===== src/rtl/dmem_pkg.sv =====
// Shared types and defaults for the data-memory arbiter.
package dmem_pkg;

    localparam int ADDR_W_DEF = 10;
    localparam int DATA_W_DEF = 32;
    localparam int DEPTH_DEF  = 1024;

    localparam int P_CPU = 0;
    localparam int P_DBG = 1;

    typedef enum logic {
        ST_CLEAR,
        ST_SERVE
    } state_t;

endpackage


===== src/rtl/dmem_arbiter_if.sv =====
// One requester port of the data-memory arbiter: request, grant and read return.
interface dmem_port_if
    import dmem_pkg::*;
#(
    parameter int ADDR_W = ADDR_W_DEF,
    parameter int DATA_W = DATA_W_DEF
) ();

    logic              req;
    logic              we;
    logic [ADDR_W-1:0] addr;
    logic [DATA_W-1:0] wdata;
    logic              gnt;
    logic              rvalid;
    logic [DATA_W-1:0] rdata;

    modport master (
        output req, we, addr, wdata,
        input  gnt, rvalid, rdata
    );

    modport slave (
        input  req, we, addr, wdata,
        output gnt, rvalid, rdata
    );

endinterface


===== src/rtl/dmem_arbiter_rr_arb2.sv =====
// Two-way round-robin arbiter; the pointer names the port favoured on a tie.
module rr_arb2 (
    input  logic       clk,
    input  logic       reset,
    input  logic [1:0] req,
    input  logic       enable,
    output logic [1:0] gnt
);

    logic rr_ptr;

    always_comb begin
        gnt = 2'b00;
        if (enable) begin
            case (req)
                2'b01:   gnt = 2'b01;
                2'b10:   gnt = 2'b10;
                2'b11:   gnt = rr_ptr ? 2'b10 : 2'b01;
                default: gnt = 2'b00;
            endcase
        end
    end

    // After a grant the pointer moves to the port that lost (or did not ask).
    always_ff @(posedge clk) begin
        if (reset) begin
            rr_ptr <= 1'b0;
        end else if (|gnt) begin
            rr_ptr <= gnt[0];
        end
    end

endmodule


===== src/rtl/dmem_arbiter.sv =====
// Shares the single-port data memory between CPU and loader ports, and zeroes
// the whole memory with a hardware walk after reset or on clear_req.
//
//   state    | meaning
//   ---------+-------------------------------------------------------------
//   ST_CLEAR | writing zero to address clr_cnt, no grants, busy high
//   ST_SERVE | round-robin arbitration of the two ports, one access/cycle
module dmem_arbiter
    import dmem_pkg::*;
#(
    parameter int ADDR_W = ADDR_W_DEF,
    parameter int DATA_W = DATA_W_DEF,
    parameter int DEPTH  = DEPTH_DEF
) (
    input  logic              clk,
    input  logic              reset,
    input  logic              clear_req,
    output logic              busy,
    dmem_port_if.slave        p0,
    dmem_port_if.slave        p1,
    output logic              mem_wen,
    output logic              mem_ren,
    output logic [ADDR_W-1:0] mem_addr,
    output logic [DATA_W-1:0] mem_din,
    input  logic [DATA_W-1:0] mem_dout
);

    localparam int              CNT_W    = ADDR_W + 1;
    localparam logic [CNT_W-1:0] CLR_LAST = CNT_W'(DEPTH - 1);

    state_t            state;
    state_t            state_nxt;
    logic [CNT_W-1:0]  clr_cnt;
    logic [CNT_W-1:0]  clr_cnt_nxt;
    logic [1:0]        req;
    logic [1:0]        gnt;
    logic              arb_en;
    logic              rd_pend;
    logic              rd_port;
    logic [DATA_W-1:0] rdata0_q;
    logic [DATA_W-1:0] rdata1_q;

    assign req    = {p1.req, p0.req};
    assign arb_en = (state == ST_SERVE) && !reset;

    rr_arb2 u_rr_arb2 (
        .clk    (clk),
        .reset  (reset),
        .req    (req),
        .enable (arb_en),
        .gnt    (gnt)
    );

    assign p0.gnt = gnt[P_CPU];
    assign p1.gnt = gnt[P_DBG];

    always_ff @(posedge clk) begin
        if (reset) begin
            state   <= ST_CLEAR;
            clr_cnt <= '0;
        end else begin
            state   <= state_nxt;
            clr_cnt <= clr_cnt_nxt;
        end
    end

    always_comb begin
        state_nxt   = state;
        clr_cnt_nxt = clr_cnt;
        busy        = 1'b0;
        mem_wen     = 1'b0;
        mem_ren     = 1'b0;
        mem_addr    = '0;
        mem_din     = '0;
        case (state)
            ST_CLEAR: begin
                busy        = 1'b1;
                mem_wen     = 1'b1;
                mem_addr    = clr_cnt[ADDR_W-1:0];
                clr_cnt_nxt = clr_cnt + 1'b1;
                if (clr_cnt == CLR_LAST) begin
                    state_nxt   = ST_SERVE;
                    clr_cnt_nxt = '0;
                end
            end
            ST_SERVE: begin
                if (gnt[P_CPU]) begin
                    mem_wen  = p0.we;
                    mem_ren  = !p0.we;
                    mem_addr = p0.addr;
                    mem_din  = p0.we ? p0.wdata : '0;
                end else if (gnt[P_DBG]) begin
                    mem_wen  = p1.we;
                    mem_ren  = !p1.we;
                    mem_addr = p1.addr;
                    mem_din  = p1.we ? p1.wdata : '0;
                end
                // The grant above is still carried out in the clear_req cycle.
                if (clear_req) begin
                    state_nxt   = ST_CLEAR;
                    clr_cnt_nxt = '0;
                end
            end
        endcase
    end

    // One read can be in flight; rd_port steers its data to the right port.
    always_ff @(posedge clk) begin
        if (reset) begin
            rd_pend  <= 1'b0;
            rd_port  <= 1'b0;
            rdata0_q <= '0;
            rdata1_q <= '0;
        end else begin
            rd_pend <= mem_ren;
            rd_port <= gnt[P_DBG];
            if (p0.rvalid) begin
                rdata0_q <= mem_dout;
            end
            if (p1.rvalid) begin
                rdata1_q <= mem_dout;
            end
        end
    end

    // A read still pending when reset is raised never reports valid.
    assign p0.rvalid = rd_pend && !rd_port && !reset;
    assign p1.rvalid = rd_pend && rd_port && !reset;
    assign p0.rdata  = p0.rvalid ? mem_dout : rdata0_q;
    assign p1.rdata  = p1.rvalid ? mem_dout : rdata1_q;

endmodule


===== src/flat_wrapper.sv =====
// flat-port wrapper written by rule: the top's interface ports become plain ports
module dmem_arbiter_flat import dmem_pkg::*;
#(
    parameter int ADDR_W = ADDR_W_DEF,
    parameter int DATA_W = DATA_W_DEF,
    parameter int DEPTH  = DEPTH_DEF
)
  (clk, reset, clear_req, busy, mem_wen, mem_ren, mem_addr, mem_din, mem_dout, p0_req, p0_we, p0_addr, p0_wdata, p0_gnt, p0_rvalid, p0_rdata, p1_req, p1_we, p1_addr, p1_wdata, p1_gnt, p1_rvalid, p1_rdata);
  dmem_port_if #(.ADDR_W(ADDR_W), .DATA_W(DATA_W)) p0_i ();
  dmem_port_if #(.ADDR_W(ADDR_W), .DATA_W(DATA_W)) p1_i ();
  input  logic clk;
  input  logic reset;
  input  logic clear_req;
  output logic busy;
  output logic mem_wen;
  output logic mem_ren;
  output logic [ADDR_W-1:0] mem_addr;
  output logic [DATA_W-1:0] mem_din;
  input  logic [DATA_W-1:0] mem_dout;
  input wire logic [$bits(p0_i.req)-1:0] p0_req;
  input wire logic [$bits(p0_i.we)-1:0] p0_we;
  input wire logic [$bits(p0_i.addr)-1:0] p0_addr;
  input wire logic [$bits(p0_i.wdata)-1:0] p0_wdata;
  output wire logic [$bits(p0_i.gnt)-1:0] p0_gnt;
  output wire logic [$bits(p0_i.rvalid)-1:0] p0_rvalid;
  output wire logic [$bits(p0_i.rdata)-1:0] p0_rdata;
  input wire logic [$bits(p1_i.req)-1:0] p1_req;
  input wire logic [$bits(p1_i.we)-1:0] p1_we;
  input wire logic [$bits(p1_i.addr)-1:0] p1_addr;
  input wire logic [$bits(p1_i.wdata)-1:0] p1_wdata;
  output wire logic [$bits(p1_i.gnt)-1:0] p1_gnt;
  output wire logic [$bits(p1_i.rvalid)-1:0] p1_rvalid;
  output wire logic [$bits(p1_i.rdata)-1:0] p1_rdata;
  assign p0_i.req = p0_req;
  assign p0_i.we = p0_we;
  assign p0_i.addr = p0_addr;
  assign p0_i.wdata = p0_wdata;
  assign p0_gnt = p0_i.gnt;
  assign p0_rvalid = p0_i.rvalid;
  assign p0_rdata = p0_i.rdata;
  assign p1_i.req = p1_req;
  assign p1_i.we = p1_we;
  assign p1_i.addr = p1_addr;
  assign p1_i.wdata = p1_wdata;
  assign p1_gnt = p1_i.gnt;
  assign p1_rvalid = p1_i.rvalid;
  assign p1_rdata = p1_i.rdata;
  dmem_arbiter #(.ADDR_W(ADDR_W), .DATA_W(DATA_W), .DEPTH(DEPTH)) u_core (.clk(clk), .reset(reset), .clear_req(clear_req), .busy(busy), .p0(p0_i), .p1(p1_i), .mem_wen(mem_wen), .mem_ren(mem_ren), .mem_addr(mem_addr), .mem_din(mem_din), .mem_dout(mem_dout));
endmodule

===== config.mk =====
export PLATFORM = ihp-sg13g2
export DESIGN_NAME = dmem_arbiter_flat
export DESIGN_NICKNAME = d
export VERILOG_FILES = /design/src/rtl/dmem_pkg.sv /design/src/rtl/dmem_arbiter_if.sv /design/src/rtl/dmem_arbiter_rr_arb2.sv /design/src/rtl/dmem_arbiter.sv /design/src/flat_wrapper.sv
export SDC_FILE = /design/constraint.sdc
export NUM_CORES = 1
export LEC_CHECK = 0
export BUFFER_PORTS_ARGS = -buffer_cell sg13g2_buf_2
export CAP_MARGIN = 15
export CORE_UTILIZATION = 35
export DETAILED_ROUTE_END_ITERATION = 8
export GPL_TIMING_DRIVEN = 0
export SLEW_MARGIN = 10
export SYNTH_ARGS = -nofsm -noshare
export SYNTH_HDL_FRONTEND = slang
export SYNTH_SLANG_ARGS = --single-unit

===== constraint.sdc =====
create_clock -name clk -period 1.12 [get_ports clk]
set_input_delay 0.112 -clock clk [delete_from_list [all_inputs] [get_ports clk]]
set_output_delay 0.112 -clock clk [all_outputs]
set_load 0.02 [all_outputs]

==> results of run 1 <==
-- cells by family after synthesis --
| group | Yosys count | synth area share |
|---|---|---|
| simple gates | 119 | 0.142 |
| flops | 79 | 0.492 |
| buf+inv | 75 | 0.117 |
| compound gates | 73 | 0.0941 |
| mux | 64 | 0.151 |
| xor+xnor | 1 | 0.00185 |
| other cells | 1 | 0.000923 |
-- worst paths after layout --
check                                         from                  to  depth (start not counted)
worst max register to register        u_core.state      u_core.rd_port                         13
worst min-delay path                         reset  u_core.clr_cnt[10]                          4
worst min register to register  u_core.clr_cnt[10]  u_core.clr_cnt[10]                          2
worst max-delay path                  u_core.state         mem_din[29]                          9
-- what timing repair did --
| item | 4_1_cts | 5_1_grt |
|---|---|---|
| endpoints found under the setup margin | 158 | 130 |
| endpoints found under the hold margin | 2 | 0 |
| hold buffers | 2 | 0 |
| setup buffers | 63 | 41 |
| pin swaps | 31 | 15 |
| gates resized for setup | 154 | 73 |
-- layer usage --
metal / GRT usage / up-vias / wire length [um]
Metal2: 0.229 / 1952 / 13400
Metal1: - / 2267 / -
Metal5: 0 / - / 0
Metal4: 0 / 0 / 359
Metal3: 0.133 / 94 / 9360
-- sequential cells by signal, indices dropped and copies added (netlist names) --
name,flops
u_core.clr_cnt,11
u_core.rd_pend,1
u_core.rd_port,1
u_core.rdata0_q,32
u_core.rdata1_q,32
u_core.state,1
u_core.u_rr_arb2.rr_ptr,1
-- Yosys cell counts, drive strengths merged --
master / number / area share
nand2b: 4 / 0.0046
tiehi: 1 / 0.00092
o21ai: 17 / 0.020
or3: 3 / 0.0048
or4: 2 / 0.0037
nor3: 4 / 0.0046
inv: 43 / 0.030
a21oi: 12 / 0.014
and3: 5 / 0.0081
nor2b: 70 / 0.082
nand2: 11 / 0.011
nand3b: 1 / 0.0016
nand3: 6 / 0.0069
and4: 3 / 0.0055
and2: 1 / 0.0012
or2: 1 / 0.0012
mux2: 64 / 0.15
buf: 32 / 0.087
dfrbpq: 79 / 0.49
xnor2: 1 / 0.0018
a22oi: 44 / 0.061
nor2: 8 / 0.0074
-- report_power, final --
part	switching [mW]	internal, mW
clock	0.924	2.14
sequential	0.00749	3.84
combinational	0.150	0.147
total	1.08	6.12
-- critical path, delay by kind of cell, from the launching register on --
kind / cells / cell delay, ns
and+or+nand+nor: 2 / 0.30
DFF: 1 / 0.19
buffers and inverters: 6 / 0.50
AOI/OAI and AO/OA: 1 / 0.08
-- stage by stage --
| stage | cell area [um^2] | setup TNS (ns) | hold slack [ns] | std cells |
|---|---|---|---|---|
| floorplan | 8430 | 0 | 0.194 | 490 |
| global placement | 10600 | -0.000183 | 0.264 | 724 |
| detailed placement | 10700 | -12.50 | 0.265 | 748 |
| CTS | 13700 | -23.17 | 0.0175 | 829 |
| global route | 14400 | -30.42 | 0.0486 | 854 |
| finish | 14400 | -23.44 | 0.0305 | 854 |
-- layout by cell type (no fill, tap or decap), types with 17 or more instances in the layout --
master,count
buf_2,171
buf_8,107
tiehi,79
dfrbpq_1,78
buf_1,70
nor2b_1,63
a22oi_1,44
buf_16,42
inv_1,37
mux2_1,37
mux2_2,27
o21ai_1,17
-- layout make-up --
cell class              instances  share of cell area
repair buffers                348               0.356
flip-flops and latches         79               0.269
multi-input cells             257               0.216
clock buffers                  17              0.0521
plain buffers                  30              0.0482
tie cells                      79              0.0399
inverters                      43              0.0177
clock inverters                 1            0.000379
==> flow_summary_export.csv, run 1 <==
group,metric,value,unit
sta,hold_viol_final,0,
sta,rsz0062_at_grt,"true",
sta,finalCriticalPeriod,1.47,ns
critical_path,ff2ff_setup_slack,-0.18,ns
clock_tree,path_clk_slew,0.03,ns
floorplan,dieArea,34200,um^2
sta,setup_viol_count_final,118,
placed_design,dpl.hpwl,17.5,mm
cells_and_area,diodes,0,
floorplan,start_util,0.357,
yosys,synth_seq_area_share,0.492,
min_path,hp-class,"primary input to register",
grt,grt_pass1_wl,33.3,mm
sta,worst_slack,-0.347,ns
floorplan,die_x,185,um
cells_and_area,post-route-util,0.653,
yosys,syn_area,7870,um^2
critical_path,crit_fanout,8,
drt,drc_errors,0,
floorplan,die_h,185,um
power_and_ir_drop,p_per_area,501,nW/um^2
power_and_ir_drop,peakVddDrop,4.23,mV
clock_tree,cts.sink_count,79,
job,maxCapViolations,0,
critical_path,critical_path.slowest_cell,"dfrbpq_2",
floorplan,num_io_pins,236,
critical_path,crit_path_cell_trace,"nor2b_2 -> buf_1 -> and4_1 -> buf_8 -> buf_16 -> buf_16 -> a22oi_1 -> inv_1 -> buf_8",
sta,post-route-period-util,1.31,
power_and_ir_drop,leakage,661,nW
cells_and_area,multi_input_area,3110,um^2
placed_design,port_buffers,234,
clock_tree,root_buffer,"buf_8",
sta,drv_fanout,1,
cells_and_area,ff_latch_area,3870,um^2
cells_and_area,fin_nets,978,
run_status,violations,"max-fanout violations, negative setup slack",
drt,wl,23.1,mm
yosys,syn_avg_cell_area,19.1,um^2
yosys,synthDistinctLibCells,30,
grt,globalRouteTotalUtil,0.0880,
critical_path,arrival,1.35,ns
drt,via_per_inst,5.05,
yosys,syn_inst,412,
drt,wl_per_cell,27.0,um
grt,grt_remaining_overflow,0,
critical_path,required,1.01,ns
sta,slew_viol_final,0,
clock_tree,clock_path_buffers,2,
drt,vias,4313,
yosys,yosysWarnings,1,
drt,drt-initial-drc-count,201,
critical_path,crit_type,"register to output port",
clock_tree,clkLatencyLatePin,0.31,ns
critical_path,cp-start-kind,"register",
placed_design,place_congestion,0.629,
cells_and_area,syn2layout_area_growth,82.8,%
floorplan,rows,39,
cells_and_area,drive_above_1_share,0.434,
power_and_ir_drop,p_total,7.20,mW
floorplan,core,22000,um^2
floorplan,nWellTaps,0,
sta,worstMarginPinSlew,0.221,ns
critical_path,slowest_delay,0.19,ns
grt,grt_pass1_vias,4550,
grt,grt_max_degree,17,
drt,firstDrtPassIters,6,
clock_tree,cts_buffers,17,
yosys,ys_ff_latch,79,
clock_tree,htreeDepth,4,
critical_path,crit_path_end_kind,"output port",
grt,antenna_found_initial,0,
sta,final.setup_skew,0.0219,ns
sta,fmax,0.682,GHz
run_status,status,"complete, but fails checks",
cells_and_area,n_fill_cell,1025,
clock_tree,cts_tree,"done",
placed_design,dp_slack,-0.179,ns
drt,ant_nets,0,
sta,slew-limit-headroom,0.912,
(Power assumes the default switching activity.)
==> run 2, diff against run 1 <==
--- a/config.mk
+++ b/config.mk
@@ -8,4 +8,5 @@
 export BUFFER_PORTS_ARGS = -buffer_cell sg13g2_buf_2
 export CAP_MARGIN = 15
+export CORE_ASPECT_RATIO = 1.75
 export CORE_UTILIZATION = 35
 export DETAILED_ROUTE_END_ITERATION = 8
==> constraint.sdc (replaced) <==
create_clock -name clk -period 1.12 [get_ports clk]
set_input_delay 0 -clock clk [delete_from_list [all_inputs] [get_ports clk]]
set_output_delay 0 -clock clk [all_outputs]
set_load 0.02 [all_outputs]
==> run 2 against run 1 <==
  * The flow still finishes with violations (max-fanout violations, negative setup slack)
  * Flip-flop and latch count unchanged
  * Die area increased by 1.2%
  * Final cell count increased by 1.8%
  * Utilization increased by 0.50 points
  * Global-route usage increased by 0.62 points
  * Total power increased by 1.1%
  * Via count increased by 4.8%
  * Wire length increased by 16%
  * Sequential share of layout area decreased by 0.40 points
  * Clock skew decreased by 0.018 ns
==> flow_summary_export.csv, run 2 (synthesized netlist as in run 1, its figures left out) <==
group,metric,value,unit
critical_path,crit_path_cell_trace,"nor2b_2 -> and4_1 -> buf_8 -> buf_16 -> buf_16 -> a22oi_1 -> inv_1 -> buf_8",
critical_path,required,1.12,ns
cells_and_area,diodes,0,
drt,via_per_inst,5.20,
critical_path,slowest_delay,0.19,ns
clock_tree,clkLatencyLatePin,0.29,ns
power_and_ir_drop,leakage,673,nW
critical_path,cp-start-kind,"register",
sta,setup_viol_count_final,116,
power_and_ir_drop,p_sw,1.12,mW
cells_and_area,fin_nets,993,
drt,ant_nets,0,
sta,finalCriticalPeriod,1.32,ns
drt,drt-initial-drc-count,290,
grt,grt_pass1_vias,4483,
sta,post-route-period-util,1.18,
critical_path,r2r-end,"u_core.rdata0_q[26]",
grt,grt_max_degree,17,
floorplan,core,22200,um^2
critical_path,crit_path_end_kind,"output port",
drt,drc_errors,0,
power_and_ir_drop,power.share.sequential,0.528,
sta,slew_viol_final,0,
placed_design,dp_slack,-0.145,ns
floorplan,num_io_pins,236,
cells_and_area,stdcell_count,869,
grt,globalRouteTotalUtil,0.0942,
sta,slew-limit-headroom,0.897,
placed_design,port_buffers,234,
clock_tree,cts.sink_count,79,
clock_tree,htreeDepth,4,
floorplan,die_h,233,um
power_and_ir_drop,p_per_area,499,nW/um^2
sta,worstMarginPinSlew,0.259,ns
run_status,violations,"max-fanout violations, negative setup slack",
grt,grt_pass1_wl,35.0,mm
floorplan,dieArea,34600,um^2
critical_path,crit_fanout,8,
clock_tree,clock_path_buffers,2,
power_and_ir_drop,switching_share,0.154,
drt,firstDrtPassIters,4,
cells_and_area,final_cell_mix,"170 x buf_2, 106 x buf_8, 79 x tiehi",
clock_tree,root_buffer,"buf_8",
critical_path,r2r_cells,9,
cells_and_area,mostFrequentLayoutCell,"buf_2",
drt,wl_per_cell,30.9,um
critical_path,r2r-start,"u_core.rd_pend",
cells_and_area,syn2layout_area_growth,85.6,%
floorplan,die_x,148,um
sta,drv_fanout,1,
clock_tree,path_clk_slew,0.03,ns
sta,fmax,0.756,GHz
sta,hold_viol_final,0,
placed_design,dpl.hpwl,18.6,mm
power_and_ir_drop,power_frac_clock,0.423,
min_path,hp-start,"p1_req",
power_and_ir_drop,peakVddDrop,13.1,mV
drt,vias,4520,
sta,worst_slack,-0.203,ns
min_path,hp-class,"primary input to register",
cells_and_area,multi_input_area,3120,um^2
min_path,min_to,"u_core.u_rr_arb2.rr_ptr",
cells_and_area,drive_above_1_share,0.421,
job,maxCapViolations,0,
min_path,hold_depth,4,
cells_and_area,ff_latch_area,3870,um^2
cells_and_area,n_fill_cell,963,
grt,grt_remaining_overflow,0,
run_status,status,"complete, but fails checks",
floorplan,start_util,0.355,
critical_path,critical_path.slowest_cell,"dfrbpq_2",
critical_path,crit_type,"register to output port",
floorplan,rows,52,
power_and_ir_drop,internal_power,6.16,mW
clock_tree,cts_tree,"done",
grt,antenna_found_initial,0,
drt,wl,26.9,mm
cells_and_area,top_regs,"u_core.rdata0_q (32), u_core.rdata1_q (32), u_core.clr_cnt (11)",
placed_design,dpl.cell_count,748,
power_and_ir_drop,p_comb_frac,0.050,
placed_design,place_congestion,0.642,
critical_path,ff2ff_setup_slack,-0.04,ns
critical_path,arrival,1.32,ns
clock_tree,cts_buffers,17,
floorplan,nWellTaps,0,
sta,final.setup_skew,0.00373,ns
sta,rsz0062_at_grt,"true",
## run 2: worst max path at each step
| stage | from | end | cells past startpoint |
|---|---|---|---|
| after floorplan | u_core.rd_pend | u_core.rdata0_q[19] | 6 |
| after global placement | u_core.state | mem_addr[6] | 7 |
| after detailed placement | u_core.rd_pend | u_core.rdata0_q[3] | 7 |
| after CTS | u_core.state | mem_din[7] | 8 |
| after global routing | u_core.state | mem_addr[3] | 7 |
| final | u_core.state | mem_din[26] | 8 |
## run 2: layout make-up
type                       count  share of cell area
timing repair buffer         365               0.372
sequential                    79               0.265
multi-input combinational    257               0.214
clock buffer                  17              0.0513
buffer                        28              0.0413
tie                           79              0.0393
inverter                      43              0.0169
clock inverter                 1            0.000373
## run 2: per-layer routing
layer   up-vias  track usage  wire length (um)
Metal1     2296            -                 -
Metal2     2081        0.237             14200
Metal3      143        0.147             11500
Metal4        0      0.00248              1090
Metal5        -            0                 0
## run 2: worst max-delay path: cells and delay by family (launching register included)
family | cells | cell delay [ns]
and+or+nand+nor | 2 | 0.34
buffers and inverters | 5 | 0.40
DFF | 1 | 0.19
AOI/OAI and AO/OA | 1 | 0.09
## run 2: power by group through the flow
stage               logic (mW)  clock network, mW  registers [mW]
finish                   0.361               3.08            3.84
global route             0.391               3.24            3.84
CTS                      0.341               3.10            3.84
detailed placement       0.287                  0            3.88
global placement         0.271                  0            3.88
floorplan               0.0866                  0            3.88
## run 2: metrics by stage
stage | setup TNS [ns] | hold slack, ns | util | area (um^2) | total power, mW
after CTS | -12.48 | 0.000841 | 0.616 | 13700 | 7.29
after global placement | 0 | 0.165 | 0.476 | 10600 | 4.15
after detailed placement | -7.25 | 0.174 | 0.484 | 10700 | 4.16
after floorplan | 0 | 0.0815 | - | 8430 | 3.96
after global routing | -20.53 | 0.0348 | 0.659 | 14600 | 7.47
final | -10.71 | 0.0237 | 0.659 | 14600 | 7.28
## run 2: what timing repair did
item	4_1_cts	5_1_grt
gates resized for setup	129	94
pin swaps	28	23
hold buffers	25	1
setup buffers	53	41
setup endpoints to repair	152	140
hold endpoints to repair	30	1
==> run 3, diff against run 2 <==
Settings changed: ABC_AREA set to 1.
==> run 3 against run 2 <==
  * The flow still finishes with violations (max-fanout violations, negative setup slack)
  * Sequential share of layout area is 1.6 points lower
  * Setup slack worse by 0.028 ns
  * Flip-flop and latch count stayed put
  * Critical path depth is 2 higher
  * Critical path type unchanged
  * Combinational power is 3% higher
  * Non-clock buffer count is 60 higher
  * Wire length is 7.1% higher
  * Highest routed layer is now Metal5
  * Maximum frequency is 2.0% lower
==> flow_summary_export.csv, run 3 <==
group,metric,value,unit
run_status,status,"complete, but fails checks",
run_status,violations,"max-fanout violations, negative setup slack",
yosys,synthDistinctLibCells,21,
cells_and_area,final_cell_mix,"206 x buf_2, 114 x buf_1, 99 x nand2_2",
floorplan,die_h,233,um
drt,drt-initial-drc-count,318,
cells_and_area,drive_above_1_share,0.405,
drt,wl_per_cell,26.1,um
clock_tree,clock_path_buffers,2,
power_and_ir_drop,internal_power,6.17,mW
sta,slew-limit-headroom,0.897,
floorplan,rows,52,
power_and_ir_drop,p_sw,1.10,mW
floorplan,num_io_pins,236,
drt,drc_errors,0,
drt,vias,5621,
yosys,ys_ff_latch,79,
clock_tree,htreeDepth,4,
clock_tree,path_clk_slew,0.03,ns
critical_path,crit_type,"register to output port",
yosys,synth_common_cells,"162 x nand2_1, 79 x dfrbpq_1, 79 x inv_1",
placed_design,dp_slack,-0.353,ns
cells_and_area,top_regs,"u_core.rdata0_q (32), u_core.rdata1_q (32), u_core.clr_cnt (11)",
yosys,yosysWarnings,1,
power_and_ir_drop,p_comb_frac,0.051,
placed_design,port_buffers,234,
min_path,hp-class,"primary input to register",
power_and_ir_drop,power.share.sequential,0.527,
sta,drv_fanout,1,
yosys,syn_avg_cell_area,13.4,um^2
drt,ant_nets,0,
yosys,syn_inst,585,
floorplan,nWellTaps,0,
cells_and_area,mostFrequentLayoutCell,"buf_2",
grt,globalRouteTotalUtil,0.0993,
cells_and_area,diodes,0,
grt,grt_max_degree,17,
clock_tree,cts.sink_count,79,
placed_design,place_congestion,0.639,
floorplan,start_util,0.354,
drt,firstDrtPassIters,5,
power_and_ir_drop,p_per_area,468,nW/um^2
cells_and_area,fin_nets,1225,
sta,setup_viol_count_final,115,
cells_and_area,stdcell_count,1101,
sta,rsz0062_at_grt,"true",
drt,via_per_inst,5.11,
critical_path,cp-start-kind,"register",
clock_tree,clkLatencyLatePin,0.30,ns
critical_path,crit_fanout,8,
power_and_ir_drop,p_total,7.27,mW
drt,wl,28.8,mm
placed_design,dpl.cell_count,929,
grt,antenna_found_initial,0,
critical_path,crit_path_end_kind,"output port",
sta,setup_tns,-15.02,ns
sta,worstMarginPinSlew,0.259,ns
yosys,synth_top_area_frac,0.493,
clock_tree,cts_buffers,17,
cells_and_area,syn2layout_area_growth,98.2,%
floorplan,die_x,148,um
floorplan,core,22200,um^2
yosys,synthTopCellsByArea,"dfrbpq_1 49%, nand2_1 15%, o21ai_1 8.2%",
sta,hold_viol_final,0,
critical_path,required,1.12,ns
job,maxCapViolations,0,
critical_path,arrival,1.35,ns
cells_and_area,n_fill_cell,953,
yosys,ys.flop_type,"dfrbpq_1",
floorplan,dieArea,34500,um^2
sta,final.setup_skew,0.00739,ns
sta,worst_slack,-0.231,ns
yosys,yosysTopAreaCell,"dfrbpq_1",
yosys,syn_area,7850,um^2
sta,fmax,0.740,GHz
yosys,synth.most_common_cell,"nand2_1",
clock_tree,cts_tree,"done",
clock_tree,root_buffer,"buf_8",
power_and_ir_drop,leakage,606,nW
sta,post-route-period-util,1.21,
yosys,synth_seq_area_share,0.493,
grt,grt_pass1_vias,5241,
power_and_ir_drop,power_frac_clock,0.421,
grt,grt_pass1_wl,37.8,mm
grt,grt_remaining_overflow,0,
placed_design,dpl.hpwl,18.8,mm
sta,finalCriticalPeriod,1.35,ns
sta,slew_viol_final,0,
power_and_ir_drop,peakVddDrop,19.0,mV
sta,holdWs,0.0143,ns
power_and_ir_drop,switching_share,0.151,
## run 3: power by group through the flow
stage	Clock (mW)	Combinational [mW]	Sequential, mW
detailed placement	0	0.263	3.87
floorplan	0	0.0787	3.87
global route	3.20	0.407	3.83
finish	3.06	0.373	3.83
global placement	0	0.251	3.87
CTS	3.08	0.348	3.83
## run 3: metrics by stage
step / cell area (um^2) / utilization
5_1_grt: 15600 / 0.701
2_1_floorplan: 8410 / -
6_report: 15600 / 0.701
4_1_cts: 14200 / 0.642
3_3_place_gp: 10500 / 0.475
3_5_place_dp: 10800 / 0.486
## run 3: worst max-delay path, stage by stage, from the launching register on
cell and delay, ns:
dfrbpq_1 0.18, buf_8 0.08, inv_8 0.02, nor2_2 0.07, nand2_2 0.07, a21oi_2 0.08
nand2_2 0.10, buf_2 0.11, buf_8 0.08, o21ai_1 0.12, buf_2 0.14
## run 3: cell families after synthesis
group / Yosys count / synth area share
flip-flops: 79 / 0.493
other: 1 / 0.000925
AND/OR/NAND/NOR: 265 / 0.263
AO/OA/AOI/OAI: 124 / 0.147
buffers and inverters: 116 / 0.0955
## run 3: layer usage
| metal | global-route usage | wire length, um | vias to the layer above |
|---|---|---|---|
| Metal2 | 0.262 | 15600 | 2540 |
| Metal1 | - | - | 2851 |
| Metal4 | 0.00182 | 1610 | 5 |
| Metal3 | 0.146 | 11500 | 225 |
| Metal5 | 0 | 46 | - |
## run 3: cell type report
| class | count | area (um^2) | area share |
|---|---|---|---|
| multi-input cells | 389 | 3590 | 0.231 |
| plain buffers | 29 | 748 | 0.0481 |
| flip-flops and latches | 79 | 3880 | 0.249 |
| clock inverters | 1 | 5.44 | 0.000350 |
| inverters | 83 | 521 | 0.0335 |
| clock buffers | 17 | 749 | 0.0482 |
| tie cells | 79 | 573 | 0.0369 |
| repair buffers | 424 | 5490 | 0.353 |
## run 3: path summary, 6_finish.rpt
kind | startpoint | slack (ns) | cells after the start | endpoint
setup / recovery | u_core.state | -0.23 | 10 | mem_din[20]
hold / removal | reset | 0.01 | 4 | u_core.u_rr_arb2.rr_ptr
setup reg to reg | u_core.rd_port | -0.02 | 11 | u_core.rdata0_q[5]
hold reg to reg | u_core.clr_cnt[10] | 0.29 | 2 | u_core.clr_cnt[10]
## run 3: timing repair
item                       4_1_cts  5_1_grt
pin swaps                       52       52
hold endpoints to repair        60        1
setup endpoints to repair      172      129
hold buffers                    36        1
resized for setup              183      138
setup buffers                   82       63
